[src/rtl/lsu_store_buffer_pkg.sv]
// Shared definitions for the LSU store buffer: request opcodes, byte-enable
// constants, default geometry and opcode classification helpers.
package lsu_store_buffer_pkg;

  typedef enum logic [2:0] {
    OP_LW  = 3'd0,
    OP_LH  = 3'd1,
    OP_LHU = 3'd2,
    OP_LB  = 3'd3,
    OP_LBU = 3'd4,
    OP_SW  = 3'd5,
    OP_SH  = 3'd6,
    OP_SB  = 3'd7
  } op_e;

  localparam logic [3:0] BE_NONE    = 4'b0000;
  localparam logic [3:0] BE_WORD    = 4'b1111;
  localparam logic [3:0] BE_HALF_LO = 4'b0011;
  localparam logic [3:0] BE_HALF_HI = 4'b1100;
  localparam logic [3:0] BE_BYTE0   = 4'b0001;

  localparam int unsigned DEPTH_DEFAULT = 4;
  localparam int unsigned AW_DEFAULT    = 11;

  function automatic logic op_is_store(op_e op);
    return (op == OP_SW) || (op == OP_SH) || (op == OP_SB);
  endfunction

  function automatic logic op_misaligned(op_e op, logic [1:0] off);
    logic mis;
    mis = 1'b0;
    case (op)
      OP_LW, OP_SW:         mis = (off != 2'b00);
      OP_LH, OP_LHU, OP_SH: mis = off[0];
      default:              mis = 1'b0;
    endcase
    return mis;
  endfunction

endpackage

[src/rtl/lsu_store_buffer_align.sv]
// Combinational lane steering: store byte enables / replicated write data,
// and load byte/half extraction with sign or zero extension.
module lsu_align
  import lsu_store_buffer_pkg::*;
(
  input  logic [2:0]  op,
  input  logic [1:0]  off,
  input  logic [31:0] st_data,
  output logic [3:0]  st_be,
  output logic [31:0] st_wd,
  input  logic [31:0] rd_data,
  output logic [31:0] ld_data
);

  op_e         op_t;
  logic [7:0]  byte_sel;
  logic [15:0] half_sel;

  assign op_t     = op_e'(op);
  assign half_sel = off[1] ? rd_data[31:16] : rd_data[15:0];

  always_comb begin
    st_be = BE_NONE;
    st_wd = st_data;
    case (op_t)
      OP_SW: st_be = BE_WORD;
      OP_SH: begin
        st_be = off[1] ? BE_HALF_HI : BE_HALF_LO;
        st_wd = {2{st_data[15:0]}};
      end
      OP_SB: begin
        st_be = BE_BYTE0 << off;
        st_wd = {4{st_data[7:0]}};
      end
      default: ;
    endcase
  end

  always_comb begin
    byte_sel = rd_data[7:0];
    case (off)
      2'd1:    byte_sel = rd_data[15:8];
      2'd2:    byte_sel = rd_data[23:16];
      2'd3:    byte_sel = rd_data[31:24];
      default: byte_sel = rd_data[7:0];
    endcase
  end

  always_comb begin
    ld_data = rd_data;
    case (op_t)
      OP_LH:   ld_data = {{16{half_sel[15]}}, half_sel};
      OP_LHU:  ld_data = {16'h0000, half_sel};
      OP_LB:   ld_data = {{24{byte_sel[7]}}, byte_sel};
      OP_LBU:  ld_data = {24'h000000, byte_sel};
      default: ld_data = rd_data;
    endcase
  end

endmodule

[src/rtl/lsu_store_buffer.sv]
// Load/store front end: aligned stores queue in a small FIFO that drains when
// the memory port is idle; loads bypass the queue unless a word hazard exists.
module lsu_store_buffer
  import lsu_store_buffer_pkg::*;
#(
  parameter int unsigned DEPTH = DEPTH_DEFAULT,
  parameter int unsigned AW    = AW_DEFAULT
) (
  input  logic          Clk,
  input  logic          Reset_n,
  input  logic          Req_Valid,
  output logic          Req_Ready,
  input  logic [2:0]    Req_Op,
  input  logic [31:0]   Req_Addr,
  input  logic [31:0]   Req_WData,
  output logic          Ld_Valid,
  output logic [31:0]   Ld_Data,
  output logic          Exc_AdEL,
  output logic          Exc_AdES,
  output logic          Buf_Empty,
  output logic          DM_We,
  output logic [AW-1:0] DM_A,
  output logic [3:0]    DM_BE,
  output logic [31:0]   DM_WD,
  input  logic [31:0]   DM_RD
);

  localparam int unsigned PW   = $clog2(DEPTH);
  localparam logic [PW:0] FULL = (PW+1)'(DEPTH);

  logic [AW-1:0]    ent_a  [DEPTH];
  logic [3:0]       ent_be [DEPTH];
  logic [31:0]      ent_wd [DEPTH];
  logic [DEPTH-1:0] ent_v;
  logic [PW-1:0]    head, tail;
  logic [PW:0]      count;

  op_e           op;
  logic [1:0]    off;
  logic [AW-1:0] req_wa;
  logic          is_st, mis, hazard, load_acc, drain, push;
  logic [3:0]    al_be;
  logic [31:0]   al_wd, al_ld;
  logic          unused_addr;

  assign op          = op_e'(Req_Op);
  assign off         = Req_Addr[1:0];
  assign req_wa      = Req_Addr[AW+1:2];
  assign is_st       = op_is_store(op);
  assign mis         = op_misaligned(op, off);
  assign unused_addr = ^Req_Addr[31:AW+2];

  lsu_align u_align (
    .op      (Req_Op),
    .off     (off),
    .st_data (Req_WData),
    .st_be   (al_be),
    .st_wd   (al_wd),
    .rd_data (DM_RD),
    .ld_data (al_ld)
  );

  always_comb begin
    hazard = 1'b0;
    for (int unsigned i = 0; i < DEPTH; i++) begin
      if (ent_v[i] && (ent_a[i] == req_wa)) hazard = 1'b1;
    end
  end

  assign load_acc  = Req_Valid && !is_st && !mis && !hazard;
  assign drain     = (count != '0) && !load_acc;
  assign push      = Req_Valid && is_st && !mis && ((count != FULL) || drain);
  assign Buf_Empty = (count == '0);

  always_comb begin
    Req_Ready = 1'b1;
    if (mis)         Req_Ready = 1'b1;
    else if (!is_st) Req_Ready = !hazard;
    else             Req_Ready = (count != FULL) || drain;
  end

  always_comb begin
    DM_We = 1'b0;
    DM_A  = '0;
    DM_BE = BE_NONE;
    DM_WD = '0;
    if (load_acc) begin
      DM_A = req_wa;
    end else if (drain) begin
      DM_We = 1'b1;
      DM_A  = ent_a[head];
      DM_BE = ent_be[head];
      DM_WD = ent_wd[head];
    end
  end

  always_ff @(posedge Clk or negedge Reset_n) begin
    if (!Reset_n) begin
      head     <= '0;
      tail     <= '0;
      count    <= '0;
      ent_v    <= '0;
      Ld_Valid <= 1'b0;
      Ld_Data  <= '0;
      Exc_AdEL <= 1'b0;
      Exc_AdES <= 1'b0;
    end else begin
      // On a full-buffer push+drain head==tail; the push's set must win.
      if (drain) begin
        head        <= head + PW'(1);
        ent_v[head] <= 1'b0;
      end
      if (push) begin
        tail        <= tail + PW'(1);
        ent_v[tail] <= 1'b1;
      end
      case ({push, drain})
        2'b10:   count <= count + (PW+1)'(1);
        2'b01:   count <= count - (PW+1)'(1);
        default: count <= count;
      endcase
      Ld_Valid <= load_acc;
      if (load_acc) Ld_Data <= al_ld;
      Exc_AdEL <= Req_Valid && mis && !is_st;
      Exc_AdES <= Req_Valid && mis && is_st;
    end
  end

  always_ff @(posedge Clk) begin
    if (push) begin
      ent_a[tail]  <= req_wa;
      ent_be[tail] <= al_be;
      ent_wd[tail] <= al_wd;
    end
  end

endmodule

[config.mk]
export PLATFORM = ihp-sg13g2
export DESIGN_NAME = lsu_store_buffer
export DESIGN_NICKNAME = d
export VERILOG_FILES = /design/src/rtl/lsu_store_buffer_pkg.sv /design/src/rtl/lsu_store_buffer_align.sv /design/src/rtl/lsu_store_buffer.sv
export SDC_FILE = /design/constraint.sdc
export NUM_CORES = 1
export LEC_CHECK = 0
export BUFFER_PORTS_ARGS = -buffer_cell sg13g2_buf_2
export CAP_MARGIN = 20
export CORE_MARGIN = 20
export CORE_UTILIZATION = 58
export CTS_CLUSTER_SIZE = 5
export DETAILED_ROUTE_END_ITERATION = 12
export PLACE_DENSITY = 0.93
export SLEW_MARGIN = 5
export SYNTH_ARGS = -nofsm -noshare
export SYNTH_HDL_FRONTEND = slang
export SYNTH_HIERARCHICAL = 1
export SYNTH_SLANG_ARGS = --single-unit
[constraint.sdc]
create_clock -name Clk -period 1.6 [get_ports Clk]
set_clock_uncertainty 0.2 [all_clocks]
set_input_delay 0 -clock Clk [delete_from_list [all_inputs] [get_ports Clk]]
set_output_delay 0 -clock Clk [all_outputs]
set_load 0.01 [all_outputs]
# After elaboration in Yosys (flattened, before gate mapping)
# Memories as Yosys holds them, arrays and structs flattened.
# Index checks and enable logic that the tools add are counted.
[totals] in_bits=102 mem_count=3 register_bits=46 output_inout_bits=85 ram_bits=188
[mem_list] memory="ent_wd" words=4 word_bits=32 read_ports=1 rd_ports_with_merged_regs=0 wr=1 line_no="lsu_store_buffer.sv:33" source="logic [31:0] ent_wd [DEPTH];"
[mem_list] memory="ent_a" words=4 word_bits=11 read_ports=5 rd_ports_with_merged_regs=0 wr=1 line_no="lsu_store_buffer.sv:31" source="logic [AW-1:0] ent_a [DEPTH];"
[mem_list] memory="ent_be" words=4 word_bits=4 read_ports=1 rd_ports_with_merged_regs=0 wr=1 line_no="lsu_store_buffer.sv:32" source="logic [3:0] ent_be [DEPTH];"
[classes] n_eq_ne=17 add_sub_neg=4 order_cmp=4 n_shift=1 bitwise=3 reduce_logical=30 mux=30
[op_table] op="case mux 32 bit (4 select lines)" count=1
[op_table] op="2-to-1 mux 32 bit" count=2
[op_table] op="case mux 32 bit (2 select lines)" count=1
[op_table] op="== test 11 bit" count=4
[op_table] op="case mux 8 bit (3 select lines)" count=1
[op_table] op="2-to-1 mux 11 bit" count=2
[op_table] op="2-to-1 mux 4 bit" count=5
[op_table] op="logical AND 1 bit" count=16
[op_table] op="2-to-1 mux 16 bit" count=1
[op_table] op="== test 3 bit, second input constant" count=4
[op_table] op="2-to-1 mux 1 bit" count=12
[op_table] op="case mux 4 bit (3 select lines)" count=1
[op_table] op="== test 2 bit, second input constant" count=3
[op_table] op="== test 3 x 2 -> 1 bit, second input constant" count=2
[op_table] op="zero test 3 bit" count=2
[op_table] op="less-than comparator 2 x 3 -> 1 bit, second input constant" count=2
[op_table] op="case mux 3 bit (2 select lines)" count=1
[op_table] op="adder 2 x 1 -> 2 bit, second input constant" count=2
[op_table] op="bitwise AND 4 bit" count=1
[op_table] op="demux 1 bit (select 2 bit)" count=2
[op_table] op="== test 2 x 1 -> 1 bit, second input constant" count=2
[op_table] op=">= comparator 2 x 1 -> 1 bit, second input constant" count=2
[op_table] op="zero test 1 bit" count=4
[op_table] op="inverter 4 bit" count=1
[op_table] op="other kinds (12)" count=15

# Longest topological paths before layout
# Gate-level depths: netlist of run 1.
[logic_depth] ltp_word=14 ltp_mapped=9 ltp_nobuf=6

# By module
# The synthesis of run 1 kept the hierarchy.
[by_module_without_submodules] module="lsu_store_buffer" n_inst=1 area_per_inst_um2=20230.5 cells_each=757 seq_area_each_um2=11463.4
[by_module_without_submodules] module="lsu_align" n_inst=1 area_per_inst_um2=2384.1 cells_each=237 seq_area_each_um2=0.0

# Worst setup path after synthesis of run 1
# OpenSTA, ideal clock, no wires.
[synth_path] kind="reg-to-output" startpoint="register head[1]" endpoint="output DM_WD[10]" t_arrival_ns=1.203 setup_slack_ns=0.197 path_stages_with_launch=6 required_time_ns=1.400 path_cell_list="dfrbpq_1 -> buf_2 -> buf_4 -> buf_1 -> mux4_1 -> and2_1"
[synth_via] elab_chain_len=3
[synth_rtl] item="start: declaration" line_no="lsu_store_buffer.sv:35" source="logic [PW-1:0] head, tail;"
[synth_rtl] item="start signal: assignment" line_no="lsu_store_buffer.sv:110" source="head <= head + PW'(1);"
[synth_rtl] item="memory (4 x 32 bit)"
[synth_rtl] item="2-to-1 mux 32 bit" line_no="lsu_store_buffer.sv:89" source="end else if (drain) begin"
[synth_rtl] item="2-to-1 mux 32 bit" line_no="lsu_store_buffer.sv:87" source="if (load_acc) begin"
[synth_rtl] item="end: declaration" line_no="lsu_store_buffer.sv:24" source="output logic [31:0] DM_WD,"
# No other way between the ends.

==> results of run 1 <==
sequential cells by signal, summed over array words and instances, names as in the netlist:
signal and cells:
ent_wd 128, ent_a 44, Ld_Data 32, ent_be 16, ent_v 4, count 3
head 2, tail 2, Exc_AdEL 1, Exc_AdES 1, Ld_Valid 1
area by class of cell:
| cell class | instances | area share, % |
|---|---|---|
| Clock buffer | 57 | 7.786 |
| Tie cell | 188 | 4.446 |
| Sequential cell | 234 | 37.44 |
| Timing Repair Buffer | 459 | 17.07 |
| Clock inverter | 1 | 0.01774 |
| Inverter | 27 | 0.4966 |
| Multi-Input combinational cell | 647 | 32.74 |
routing by layer:
metal	track usage [%]	vias to the layer above
Metal5	0	-
Metal4	1.174	19
Metal2	34.42	5045
Metal3	18.11	686
Metal1	-	4857
worst paths after layout:
check                      depth (start not counted)  slack [ns]            end     startpoint
hold / removal                                     3        0.05    ent_a[2][9]   Req_Addr[11]
hold reg to reg                                    1        0.12  ent_wd[1][16]  ent_wd[1][16]
max in group asynchronous                          4        0.57       Ld_Valid        Reset_n
min in group asynchronous                          2        0.10     Ld_Data[2]        Reset_n
setup reg to reg                                  12       -0.36     Ld_Data[7]    ent_a[2][7]
setup / recovery                                   9       -0.41      DM_WD[12]    ent_a[0][4]
cells in the final DEF, fill, tap and decap left out, types with 3 or more instances in the layout:
| cell type | count |
|---|---|
| a21o_1 | 31 |
| a21oi_1 | 26 |
| a221oi_1 | 3 |
| and2_1 | 50 |
| and2_2 | 4 |
| buf_1 | 135 |
| buf_16 | 56 |
| buf_2 | 198 |
| buf_4 | 8 |
| buf_8 | 35 |
| dfrbpq_1 | 219 |
| dfrbpq_2 | 15 |
| dlygate4sd3_1 | 84 |
| inv_1 | 27 |
| mux2_1 | 250 |
| mux4_1 | 48 |
| nand2_1 | 26 |
| nand2b_1 | 5 |
| nand4_1 | 24 |
| nor2_1 | 12 |
| nor2b_1 | 25 |
| nor3_1 | 3 |
| nor3_2 | 11 |
| nor4_1 | 4 |
| o21ai_1 | 63 |
| tiehi | 188 |
| xnor2_1 | 49 |
repair_timing:
item / 4_1_cts / 5_1_grt
pin swaps: 32 / 16
hold buffers: 84 / 0
resized for setup: 36 / 43
hold endpoints to repair: 235 / 0
endpoints found under the setup margin: 55 / 124
setup buffers: 53 / 22
stage by stage:
step / total power, mW / instance area [sq um] / setup WS, ns / hold WS, ns / cells
after floorplan: 16.79 / 23970 / 0.1973 / -0.1413 / 1181
final: 27.16 / 30690 / -0.4073 / 0.04852 / 1613
after global routing: 27.98 / 30690 / -0.4792 / 0.02720 / 1613
after CTS: 26.36 / 30200 / -0.1788 / 0.01854 / 1594
after global placement: 18.68 / 25830 / 0.05021 / -0.02655 / 1399
after detailed placement: 18.98 / 25830 / -0.01687 / -0.02054 / 1399
kinds of logic after synthesis:
| logic type | Yosys count |
|---|---|
| simple gates | 173 |
| compound gates | 127 |
| flops | 234 |
| other cells | 1 |
| xor+xnor | 49 |
| mux | 298 |
| buf+inv | 112 |
where the power goes:
group / internal [mW] / switching (mW)
logic: 4.55 / 3.19
clock network: 4.74 / 2.11
registers: 11.4 / 1.17
total: 20.7 / 6.47
critical path: cells and delay by family (launching register included):
kind / cells / cell delay, ns
and+or+nand+nor: 4 / 0.66
buffers and inverters: 3 / 0.30
DFF: 1 / 0.19
xor gates and xnor gates: 1 / 0.18
AOI/OAI and AO/OA: 1 / 0.16
==> impl_results.md, run 1 <==
- Status: complete, but fails checks
- Failing checks: setup timing
- Post-layout net count: 1,715
- Slowest CP cell: nand4_1
- Wl on Metal2: 31,610 um
- Wirelength per Cell: 37.10 um
- Area growth from synthesis to layout: 35.70%
- Tap cells: 0
- Final core utilization: 80.69%
- Headroom to the max-slew limit: 84.99%
- Max layer used: Metal5
- Setup_tns: -25.85 ns
- Startpoint Class: flop
- Mapped cell area: 22,610 sq um
- Mux share of post-synthesis cell area: 28.15%
- Clock sinks: 234
- Initial antenna violation count: 0
- Core area: 38,030 sq um
- Fmax: 0.4982 GHz
- Synth cell count leaders: 250 x mux2_1, 234 x dfrbpq_1, 63 x o21ai_1
- Remaining DRCs: 0
- Synth cell types: 31
- Warnings from Yosys: 4
- Setup violations, final: 100
- Via count: 10,610
- Clock root cell: buf_8
- Most area-consuming cells after synthesis: dfrbpq_1 51%, mux2_1 20%, mux4_1 8.1%
- Synth top area share: 50.69%
- Largest net degree at the start of global routing: 9
- Max-fanout violation count: 0
- P per Cell Area: 884.9 nW/um^2
- DIE AREA: 56,390 sq um
- Max-Cap Viols: 0
- Worst path arrival time: 1.81 ns
- Worst skew pair latency: 0.32 ns
- DRT Pass-1 Iters: 5
- Crit path capture type: output pin
- Ports: 187
- Die Wd: 237.5 um
- FF/Latch Area: 11,490 sq um
- I/O Buffers: 167
- Setup WS post-layout: -0.4073 ns
- CP required: 1.40 ns
- Detail Placement HPWL: 35,530 um
- DRT Wirelength: 59,840 um
- Multi-input gate area: 10,050 sq um
- Simple logic cell fraction of the synthesized area: 7.068%
- Synthesized flop and latch total: 234
- GPL Wtd Cong: 0.5718
- Clock buffer depth: 3
- H-tree Lvls: 3
- Total inserted antenna cells: 0
- Worst Max-Slew Pin Slew: 0.3763 ns
- Combinational family with the most area after synthesis: multiplexers
- Worst min path class: in -> reg
- Final Max Slew Viols: 0
- Leakage power: 783.7 nW
- Fin crit share: 125.5%
- CTS tree: built
- Vias in the first global route: 10,300
- Die H: 237.5 um
- Grt ovf: 0
- Max FO, Critical Path: 6
- Compound-Gate Fraction of Synth Area: 5.704%
- Starting Density: 59.46%
- Post-synth top flop: dfrbpq_1
- Cell taking the most area after synthesis: dfrbpq_1
- WS Path Type: reg -> out
- Rows: 51
- Hold Vio Cnt, Final: 0
- Total GRT Usage: 12.96%
- Antenna-violating nets left: 0
- CTS buffer count: 56
- WL Metal3: 22,770 um
- Post-synthesis cell count: 994
- Fill cells: 1,190
- DRT iter0 DRCs: 861
- Synth Area per Inst: 22.75 sq um
- Register area share after synthesis: 50.69%
- First-pass GRT wire length: 82,640 um
- Metal4 wire len: 5375 um
- Worst-path cell chain: xnor2_1 > nand4_1 > nor3_2 > nor4_2 > a21oi_2 > buf_8 > buf_1 > and2_2 > buf_2
- Peak per-stage delay on the critical path: 0.27 ns
- Reg clk slew, reported paths: 0.02 ns
- Top-count cell post-synth: mux2_1
- Share of layout cells above drive strength 1: 20.71%
- Worst vdd ir: 15.56 mV
- Post-synthesis xor/xnor area fraction: 3.145%
- Vias per cell: 6.576
- Final min period: 2.007 ns
- RSZ-0062 raised after global routing: yes
Power figures use the tool's default switching activity.
==> run 2: changes to the inputs <==
--- a/config.mk
+++ b/config.mk
@@ -5,12 +5,14 @@
 export SDC_FILE = /design/constraint.sdc
 export NUM_CORES = 1
 export LEC_CHECK = 0
-export BUFFER_PORTS_ARGS = -buffer_cell sg13g2_buf_2
+export BUFFER_PORTS_ARGS = -buffer_cell sg13g2_buf_4
 export CAP_MARGIN = 20
 export CORE_MARGIN = 20
 export CORE_UTILIZATION = 58
 export CTS_CLUSTER_SIZE = 5
 export DETAILED_ROUTE_END_ITERATION = 12
+export GPL_ROUTABILITY_DRIVEN = 0
+export HOLD_SLACK_MARGIN = 0.03
 export PLACE_DENSITY = 0.93
 export SLEW_MARGIN = 5
 export SYNTH_ARGS = -nofsm -noshare
==> run 2 against run 1 <==
Net effect:
- the flow still finishes with violations (setup timing)
- setup slack better by 0.081 ns
- clock power hardly changed
- first-iteration DRC count is 13% higher
- via count is 2.4% higher
- die area stayed put
- non-clock buffer count is 29 lower
- cell count is 1.8% lower
- core utilization is 2.0 points higher
- critical path depth is 3 higher
- worst hold slack better by 0.034 ns
==> impl_results.md, run 2 (synthesized netlist as in run 1, its figures left out) <==
- Max-Cap Viols: 0 (unchanged)
- Antenna-violating nets left: 0 (unchanged)
- Clock sinks: 234 (unchanged)
- Setup violations, final: 82 (was 100)
- WS Path Type: in -> out (was reg -> out)
- Core area: 38,030 sq um (unchanged)
- Vias per cell: 6.857 (was 6.576)
- I/O Buffers: 167 (unchanged)
- Failing checks: setup timing (unchanged)
- Detail Placement HPWL: 35,720 um (was 35,530 um)
- Wl on Metal2: 31,930 um (was 31,610 um)
- Share of layout cells above drive strength 1: 22.10% (was 20.71%)
- Headroom to the max-slew limit: 84.34% (was 84.99%)
- Dpl cell area: 26,580 sq um (was 25,830 sq um)
- Post-route design area: 31,450 sq um (was 30,690 sq um)
- CTS tree: built (unchanged)
- Area growth from synthesis to layout: 39.06% (was 35.70%)
- Clk pwr share: 24.7% (was 25.2%)
- Top reg by flops: ent_wd (unchanged)
- Crit path capture type: output pin (unchanged)
- Grt ovf: 0 (unchanged)
- Final Max Slew Viols: 0 (unchanged)
- WL Metal3: 23,240 um (was 22,770 um)
- Worst Max-Slew Pin Slew: 0.3927 ns (was 0.3763 ns)
- Metal4 wire len: 6643 um (was 5375 um)
- Worst path arrival time: 1.73 ns (was 1.81 ns)
- Worst vdd ir: 16.82 mV (was 15.56 mV)
- Starting Density: 59.46% (unchanged)
- Startpoint Class: input pin (was flop)
- Sequential power share: 45.6% (was 46.3%)
- DRT Wirelength: 62,010 um (was 59,840 um)
- Wirelength per Cell: 39.15 um (was 37.10 um)
- Largest net degree at the start of global routing: 9 (unchanged)
- Final core utilization: 82.69% (was 80.69%)
- Rows: 51 (unchanged)
- Worst slack at placement: 0.02889 ns (was -0.01687 ns)
- Die Wd: 237.5 um (unchanged)
- Net Sw Frac: 23.69% (was 23.81%)
- Final min period: 1.926 ns (was 2.007 ns)
- Fin crit share: 120.4% (was 125.5%)
- Total inserted antenna cells: 0 (unchanged)
- Via count: 10,860 (was 10,610)
- Most frequent cells in the layout: 250 x mux2_1, 200 x dfrbpq_1, 188 x tiehi (was 250 x mux2_1, 219 x dfrbpq_1, 198 x buf_2)
- DRT iter0 DRCs: 977 (was 861)
- Logic pwr share: 29.6% (was 28.5%)
- CTS buffer count: 56 (unchanged)
- Clock buffer depth: 3 (unchanged)
- Tap cells: 0 (unchanged)
- Max FO, Critical Path: 7 (was 6)
- RSZ-0062 raised after global routing: yes (unchanged)
- Largest regs: ent_wd (128), ent_a (44), Ld_Data (32) (unchanged)
- Leakage power: 770.4 nW (was 783.7 nW)
- Worst min path class: in -> async (was in -> reg)
- Remaining DRCs: 0 (unchanged)
- Reg clk slew, reported paths: 0.02 ns (about the same)
- DRT Pass-1 Iters: 5 (unchanged)
- DIE AREA: 56,390 sq um (unchanged)
- P_int: 21.20 mW (was 20.69 mW)
- Setup WS post-layout: -0.3262 ns (was -0.4073 ns)
- Sw power: 6.580 mW (was 6.465 mW)
- Fill cells: 1,102 (was 1,190)
- Total GRT Usage: 13.18% (was 12.96%)
- R2r worst-path depth: 9 (was 12)
- P per Cell Area: 883.3 nW/um^2 (was 884.9 nW/um^2)
- Worst skew pair latency: 0.32 ns (about the same)
- Flip-flop count of the largest register after layout: 128 (unchanged)
- Status: complete, but fails checks (unchanged)
- Clock root cell: buf_8 (unchanged)
- Post-layout net count: 1,686 (was 1,715)
- Vias in the first global route: 10,570 (was 10,300)
- CP required: 1.40 ns (about the same)
- Hold Vio Cnt, Final: 0 (unchanged)
- Initial antenna violation count: 0 (unchanged)
- First-pass GRT wire length: 84,090 um (was 82,640 um)
- Die H: 237.5 um (unchanged)
- Fmax: 0.5192 GHz (was 0.4982 GHz)
- Ports: 187 (unchanged)
- H-tree Lvls: 3 (unchanged)
- Max-fanout violation count: 0 (unchanged)
- Most common cell after layout, fill and taps aside: mux2_1 (unchanged)
## run 2: cell types whose count changed in the layout (fill, tap and decap cells not counted), sizes merged
cell         delta
dlygate4sd3     +1
buf            -30
## run 2: final cells by class
| class | count | area, sq um | share of cell area (%) |
|---|---|---|---|
| Clock buffer | 57 | 2390 | 7.598 |
| Inverter | 27 | 147.0 | 0.4673 |
| Clock inverter | 1 | 5.443 | 0.01731 |
| Timing Repair Buffer | 430 | 5939 | 18.88 |
| Sequential cell | 234 | 11530 | 36.65 |
| Multi-Input combinational cell | 647 | 10080 | 32.05 |
| Tie cell | 188 | 1364 | 4.339 |
## run 2: worst paths after layout
check                           slack, ns    startpoint           end
worst max-delay path                -0.33     Req_Op[0]       DM_A[2]
worst min-delay path                 0.08       Reset_n   Ld_Data[27]
worst max register to register      -0.13   ent_a[3][2]   Ld_Data[29]
worst min register to register       0.11  ent_wd[0][0]  ent_wd[0][0]
max in group asynchronous            0.60       Reset_n   Ld_Data[23]
min in group Clk                     0.09   Req_Addr[1]       tail[1]
## run 2: timing repair
item,4_1_cts,5_1_grt
setup buffers,42,36
resized for setup,61,55
pin swaps,52,30
cloned,0,0
endpoints found under the hold margin,249,0
setup endpoints to repair,48,164
hold buffers,85,0
## run 2: per-layer routing
metal / vias to the layer above / part of all wire (%) / GRT usage, %
Metal2: 5191 / 51 / 35.34
Metal1: 4796 / - / -
Metal4: 40 / 11 / 0.9798
Metal3: 835 / 37 / 18.31
Metal5: - / 0.32 / 0
## run 2: critical path, cell delays in order
cell	delay, ns
buf_4	0.08
dlygate4sd3_1	0.39
nand2b_1	0.11
nand2_1	0.11
a221oi_1	0.20
buf_2	0.13
and2_2	0.15
nand2_2	0.09
buf_8	0.12
buf_16	0.08
mux2_1	0.17
buf_8	0.09
## run 2: per-stage QoR
stage / cells / power, mW / hold slack, ns / TNS, ns
3_5_place_dp: 1387 / 19.39 / -0.03722 / 0
3_3_place_gp: 1387 / 19.08 / -0.03520 / 0
5_1_grt: 1584 / 28.58 / 0.05938 / -19.41
4_1_cts: 1572 / 26.83 / 0.03746 / -7.662
2_1_floorplan: 1181 / 16.79 / -0.1413 / 0
6_report: 1584 / 27.78 / 0.08295 / -15.86
## run 2: power by group through the flow
stage	clock network [mW]	registers [mW]	logic [mW]
after floorplan	0	12.1	4.71
after global placement	0	12.4	6.71
after detailed placement	0	12.5	6.85
after CTS	6.74	12.6	7.52
after global routing	7.07	12.8	8.68
final	6.87	12.7	8.23
==> run 3: changes to the inputs <==
--- a/config.mk
+++ b/config.mk
@@ -7,7 +7,7 @@
 export LEC_CHECK = 0
 export BUFFER_PORTS_ARGS = -buffer_cell sg13g2_buf_4
 export CAP_MARGIN = 20
-export CORE_MARGIN = 20
+export CORE_MARGIN = 25
 export CORE_UTILIZATION = 58
 export CTS_CLUSTER_SIZE = 5
 export DETAILED_ROUTE_END_ITERATION = 12
==> run 3 against run 2 <==
Net effect:
- sequential share of layout area down 0.47 points
- first-iteration DRC count is 1.3% higher
- core utilization grew 1.1 points
- register-to-register slack got worse by 0.14 ns
- critical endpoint is now DM_BE[1]
- clock power is essentially flat
- worst hold slack worse by 0.0084 ns
- setup slack better by 0.029 ns
- the run still ends with setup timing unresolved
==> impl_results.md, run 3 (synthesized netlist as in run 1, its figures left out) <==
- Status: complete, but fails checks (unchanged)
- Failing checks: setup timing (unchanged)
- Largest net degree at the start of global routing: 9 (unchanged)
- Worst path arrival time: 1.70 ns (was 1.73 ns)
- Setup violations, final: 92 (was 82)
- Vias per cell: 6.542 (was 6.857)
- Max-Cap Viols: 0 (unchanged)
- DRT iter0 DRCs: 990 (was 977)
- Worst skew pair latency: 0.33 ns (was 0.32 ns)
- CTS buffer count: 56 (unchanged)
- Clock root cell: buf_8 (unchanged)
- Via count: 10,430 (was 10,860)
- Reg clk slew, reported paths: 0.02 ns (about the same)
- Max-fanout violation count: 0 (unchanged)
- Worst r2r src: ent_a[1][10] (was ent_a[3][2])
- Fill cells: 1,104 (was 1,102)
- Rows: 51 (unchanged)
- RSZ-0062 raised after global routing: yes (unchanged)
- Flip-flop count of the largest register after layout: 128 (unchanged)
- Clock sinks: 234 (unchanged)
- Hold Vio Cnt, Final: 0 (unchanged)
- Final Max Slew Viols: 0 (unchanged)
- Die H: 247.5 um (was 237.5 um)
- Most frequent cells in the layout: 249 x mux2_1, 213 x dfrbpq_1, 188 x tiehi (was 250 x mux2_1, 200 x dfrbpq_1, 188 x tiehi)
- Die Wd: 247.5 um (was 237.5 um)
- Share of layout cells above drive strength 1: 22.46% (was 22.10%)
- Detail Placement HPWL: 36,980 um (was 35,720 um)
- CTS tree: built (unchanged)
- PnR Total Power: 27.96 mW (was 27.78 mW)
- Grt ovf: 0 (unchanged)
- Vias in the first global route: 10,440 (was 10,570)
- CP Buf/Inv Count: 4 (was 6)
- Peak per-stage delay on the critical path: 0.22 ns (was 0.39 ns)
- Slowest CP cell: nand4_1 (was dlygate4sd3_1)
- Reg2Reg Setup Slack: -0.27 ns (was -0.13 ns)
- Antenna-violating nets left: 0 (unchanged)
- P per Cell Area: 879.4 nW/um^2 (was 883.3 nW/um^2)
- Worst slack at placement: 0.008493 ns (was 0.02889 ns)
- Area growth from synthesis to layout: 40.57% (was 39.06%)
- Crit path capture type: output pin (unchanged)
- Headroom to the max-slew limit: 85.57% (was 84.34%)
- Worst Max-Slew Pin Slew: 0.3618 ns (was 0.3927 ns)
- CP Capture Point: DM_BE[1] (was DM_A[2])
- Worst min path class: in -> reg (was in -> async)
- Reg2Reg Capture Point: Ld_Data[9] (was Ld_Data[29])
- Initial antenna violation count: 0 (unchanged)
- Top reg by flops: ent_wd (unchanged)
- Dpl cell area: 26,690 sq um (was 26,580 sq um)
- Tap cells: 0 (unchanged)
- I/O Buffers: 167 (unchanged)
- Largest regs: ent_wd (128), ent_a (44), Ld_Data (32) (unchanged)
- Leakage power: 748.1 nW (was 770.4 nW)
- CP top delay family: simple AND/OR/NAND/NOR gates (was buffers and inverters)
- Wirelength per Cell: 38.26 um (was 39.15 um)
- Crit path depth: 10 (was 12)
- Total inserted antenna cells: 0 (unchanged)
- DRT Pass-1 Iters: 5 (unchanged)
- Setup WS post-layout: -0.2971 ns (was -0.3262 ns)
- Post-layout net count: 1,696 (was 1,686)
- Worst-path cell chain: xnor2_1 > nand4_1 > nor3_2 > nor4_2 > a21oi_2 > buf_2 > buf_8 > buf_8 > and2_1 > buf_8 (was buf_4 > dlygate4sd3_1 > nand2b_1 > nand2_1 > a221oi_1 > buf_2 > and2_2 > nand2_2 > buf_8 > buf_16 > mux2_1 > buf_8)
- Startpoint Class: flop (was input pin)
- Fin crit share: 118.6% (was 120.4%)
- CP required: 1.40 ns (about the same)
- Most frequent CP cell: buf_8 (unchanged)
- Post-route design area: 31,790 sq um (was 31,450 sq um)
- DRT Wirelength: 60,990 um (was 62,010 um)
- Fmax: 0.5271 GHz (was 0.5192 GHz)
- Worst vdd ir: 21.66 mV (was 16.82 mV)
- DIE AREA: 61,240 sq um (was 56,390 sq um)
- Ports: 187 (unchanged)
- Final min period: 1.897 ns (was 1.926 ns)
- R2r worst-path depth: 12 (was 9)
- Core area: 37,940 sq um (was 38,030 sq um)
- Total GRT Usage: 12.22% (was 13.18%)
- Most common cell after layout, fill and taps aside: mux2_1 (unchanged)
- Starting Density: 59.61% (was 59.46%)
- Clock buffer depth: 3 (unchanged)
- Crit path launch: ent_a[1][10] (was Req_Op[0])
- H-tree Lvls: 3 (unchanged)
- Max FO, Critical Path: 4 (was 7)
- WS Path Type: reg -> out (was in -> out)
- First-pass GRT wire length: 85,200 um (was 84,090 um)
- Remaining DRCs: 0 (unchanged)
-- run 3: cell count changes in the layout (fill, tap and decap cells not counted), moves of 13 or more --
| cell | change |
|---|---|
| buf_4 | -26 |
| buf_8 | +21 |
| buf_2 | +14 |
| dfrbpq_1 | +13 |
| dfrbpq_2 | -13 |
-- run 3: worst register-to-register path, stage by stage (launching register included) --
cell,delay (ns)
dfrbpq_2,0.19
xnor2_1,0.16
nand4_1,0.11
nor3_2,0.05
nor4_2,0.25
nand2_2,0.13
buf_8,0.12
buf_8,0.08
buf_8,0.07
buf_8,0.07
buf_16,0.07
buf_16,0.07
mux2_1,0.16
-- run 3: final cells by class --
type / count / area (sq um) / share of cell area [%]
clock buffers: 57 / 2390 / 7.517
flip-flops and latches: 234 / 11500 / 36.18
inverters: 27 / 147.0 / 0.4623
multi-input cells: 647 / 10080 / 31.70
tie cells: 188 / 1364 / 4.292
repair buffers: 440 / 6305 / 19.83
clock inverters: 1 / 5.443 / 0.01712
-- run 3: through the flow --
step | hold slack (ns) | TNS (ns) | instances | utilization, %
2_1_floorplan | -0.1413 | 0 | 1181 | -
3_3_place_gp | -0.03592 | 0 | 1393 | 70.34
3_5_place_dp | -0.03616 | 0 | 1393 | 70.34
4_1_cts | 0.03673 | -9.417 | 1569 | 82.13
5_1_grt | 0.06411 | -20.86 | 1594 | 83.79
6_report | 0.07451 | -14.76 | 1594 | 83.79
-- run 3: where the power goes --
group / internal (mW) / switching (mW)
Sequential: 11.4 / 1.23
Clock: 4.74 / 2.14
Combinational: 5.22 / 3.20
Total: 21.4 / 6.58
-- run 3: how the worst min path moves through the flow --
stage,to,slack (ns),start,cells after the start
2_1_floorplan,Exc_AdEL,-0.14,Req_Op[2],1
3_3_place_gp,Exc_AdEL,-0.04,Req_Valid,3
3_5_place_dp,Exc_AdEL,-0.04,Req_Valid,3
4_1_cts,count[2],0.04,Req_Op[1],6
5_1_grt,count[2],0.06,Req_Op[1],6
6_report,count[2],0.07,Req_Op[1],6
-- run 3: layer usage --
| metal | share of wire, % | up-vias | GRT usage (%) | wire (um) |
|---|---|---|---|---|
| Metal3 | 37 | 539 | 16.47 | 22840 |
| Metal1 | - | 4819 | - | - |
| Metal4 | 6.0 | 4 | 0.7661 | 3689 |
| Metal5 | 0.0098 | - | 0 | 6 |
| Metal2 | 56 | 5066 | 33.54 | 34460 |
-- run 3: what timing repair did --
action | in CTS | in global routing
resized for setup | 61 | 72
hold buffers | 85 | 0
setup endpoints to repair | 50 | 189
setup buffers | 33 | 37
hold endpoints to repair | 246 | 0
pin swaps | 30 | 34
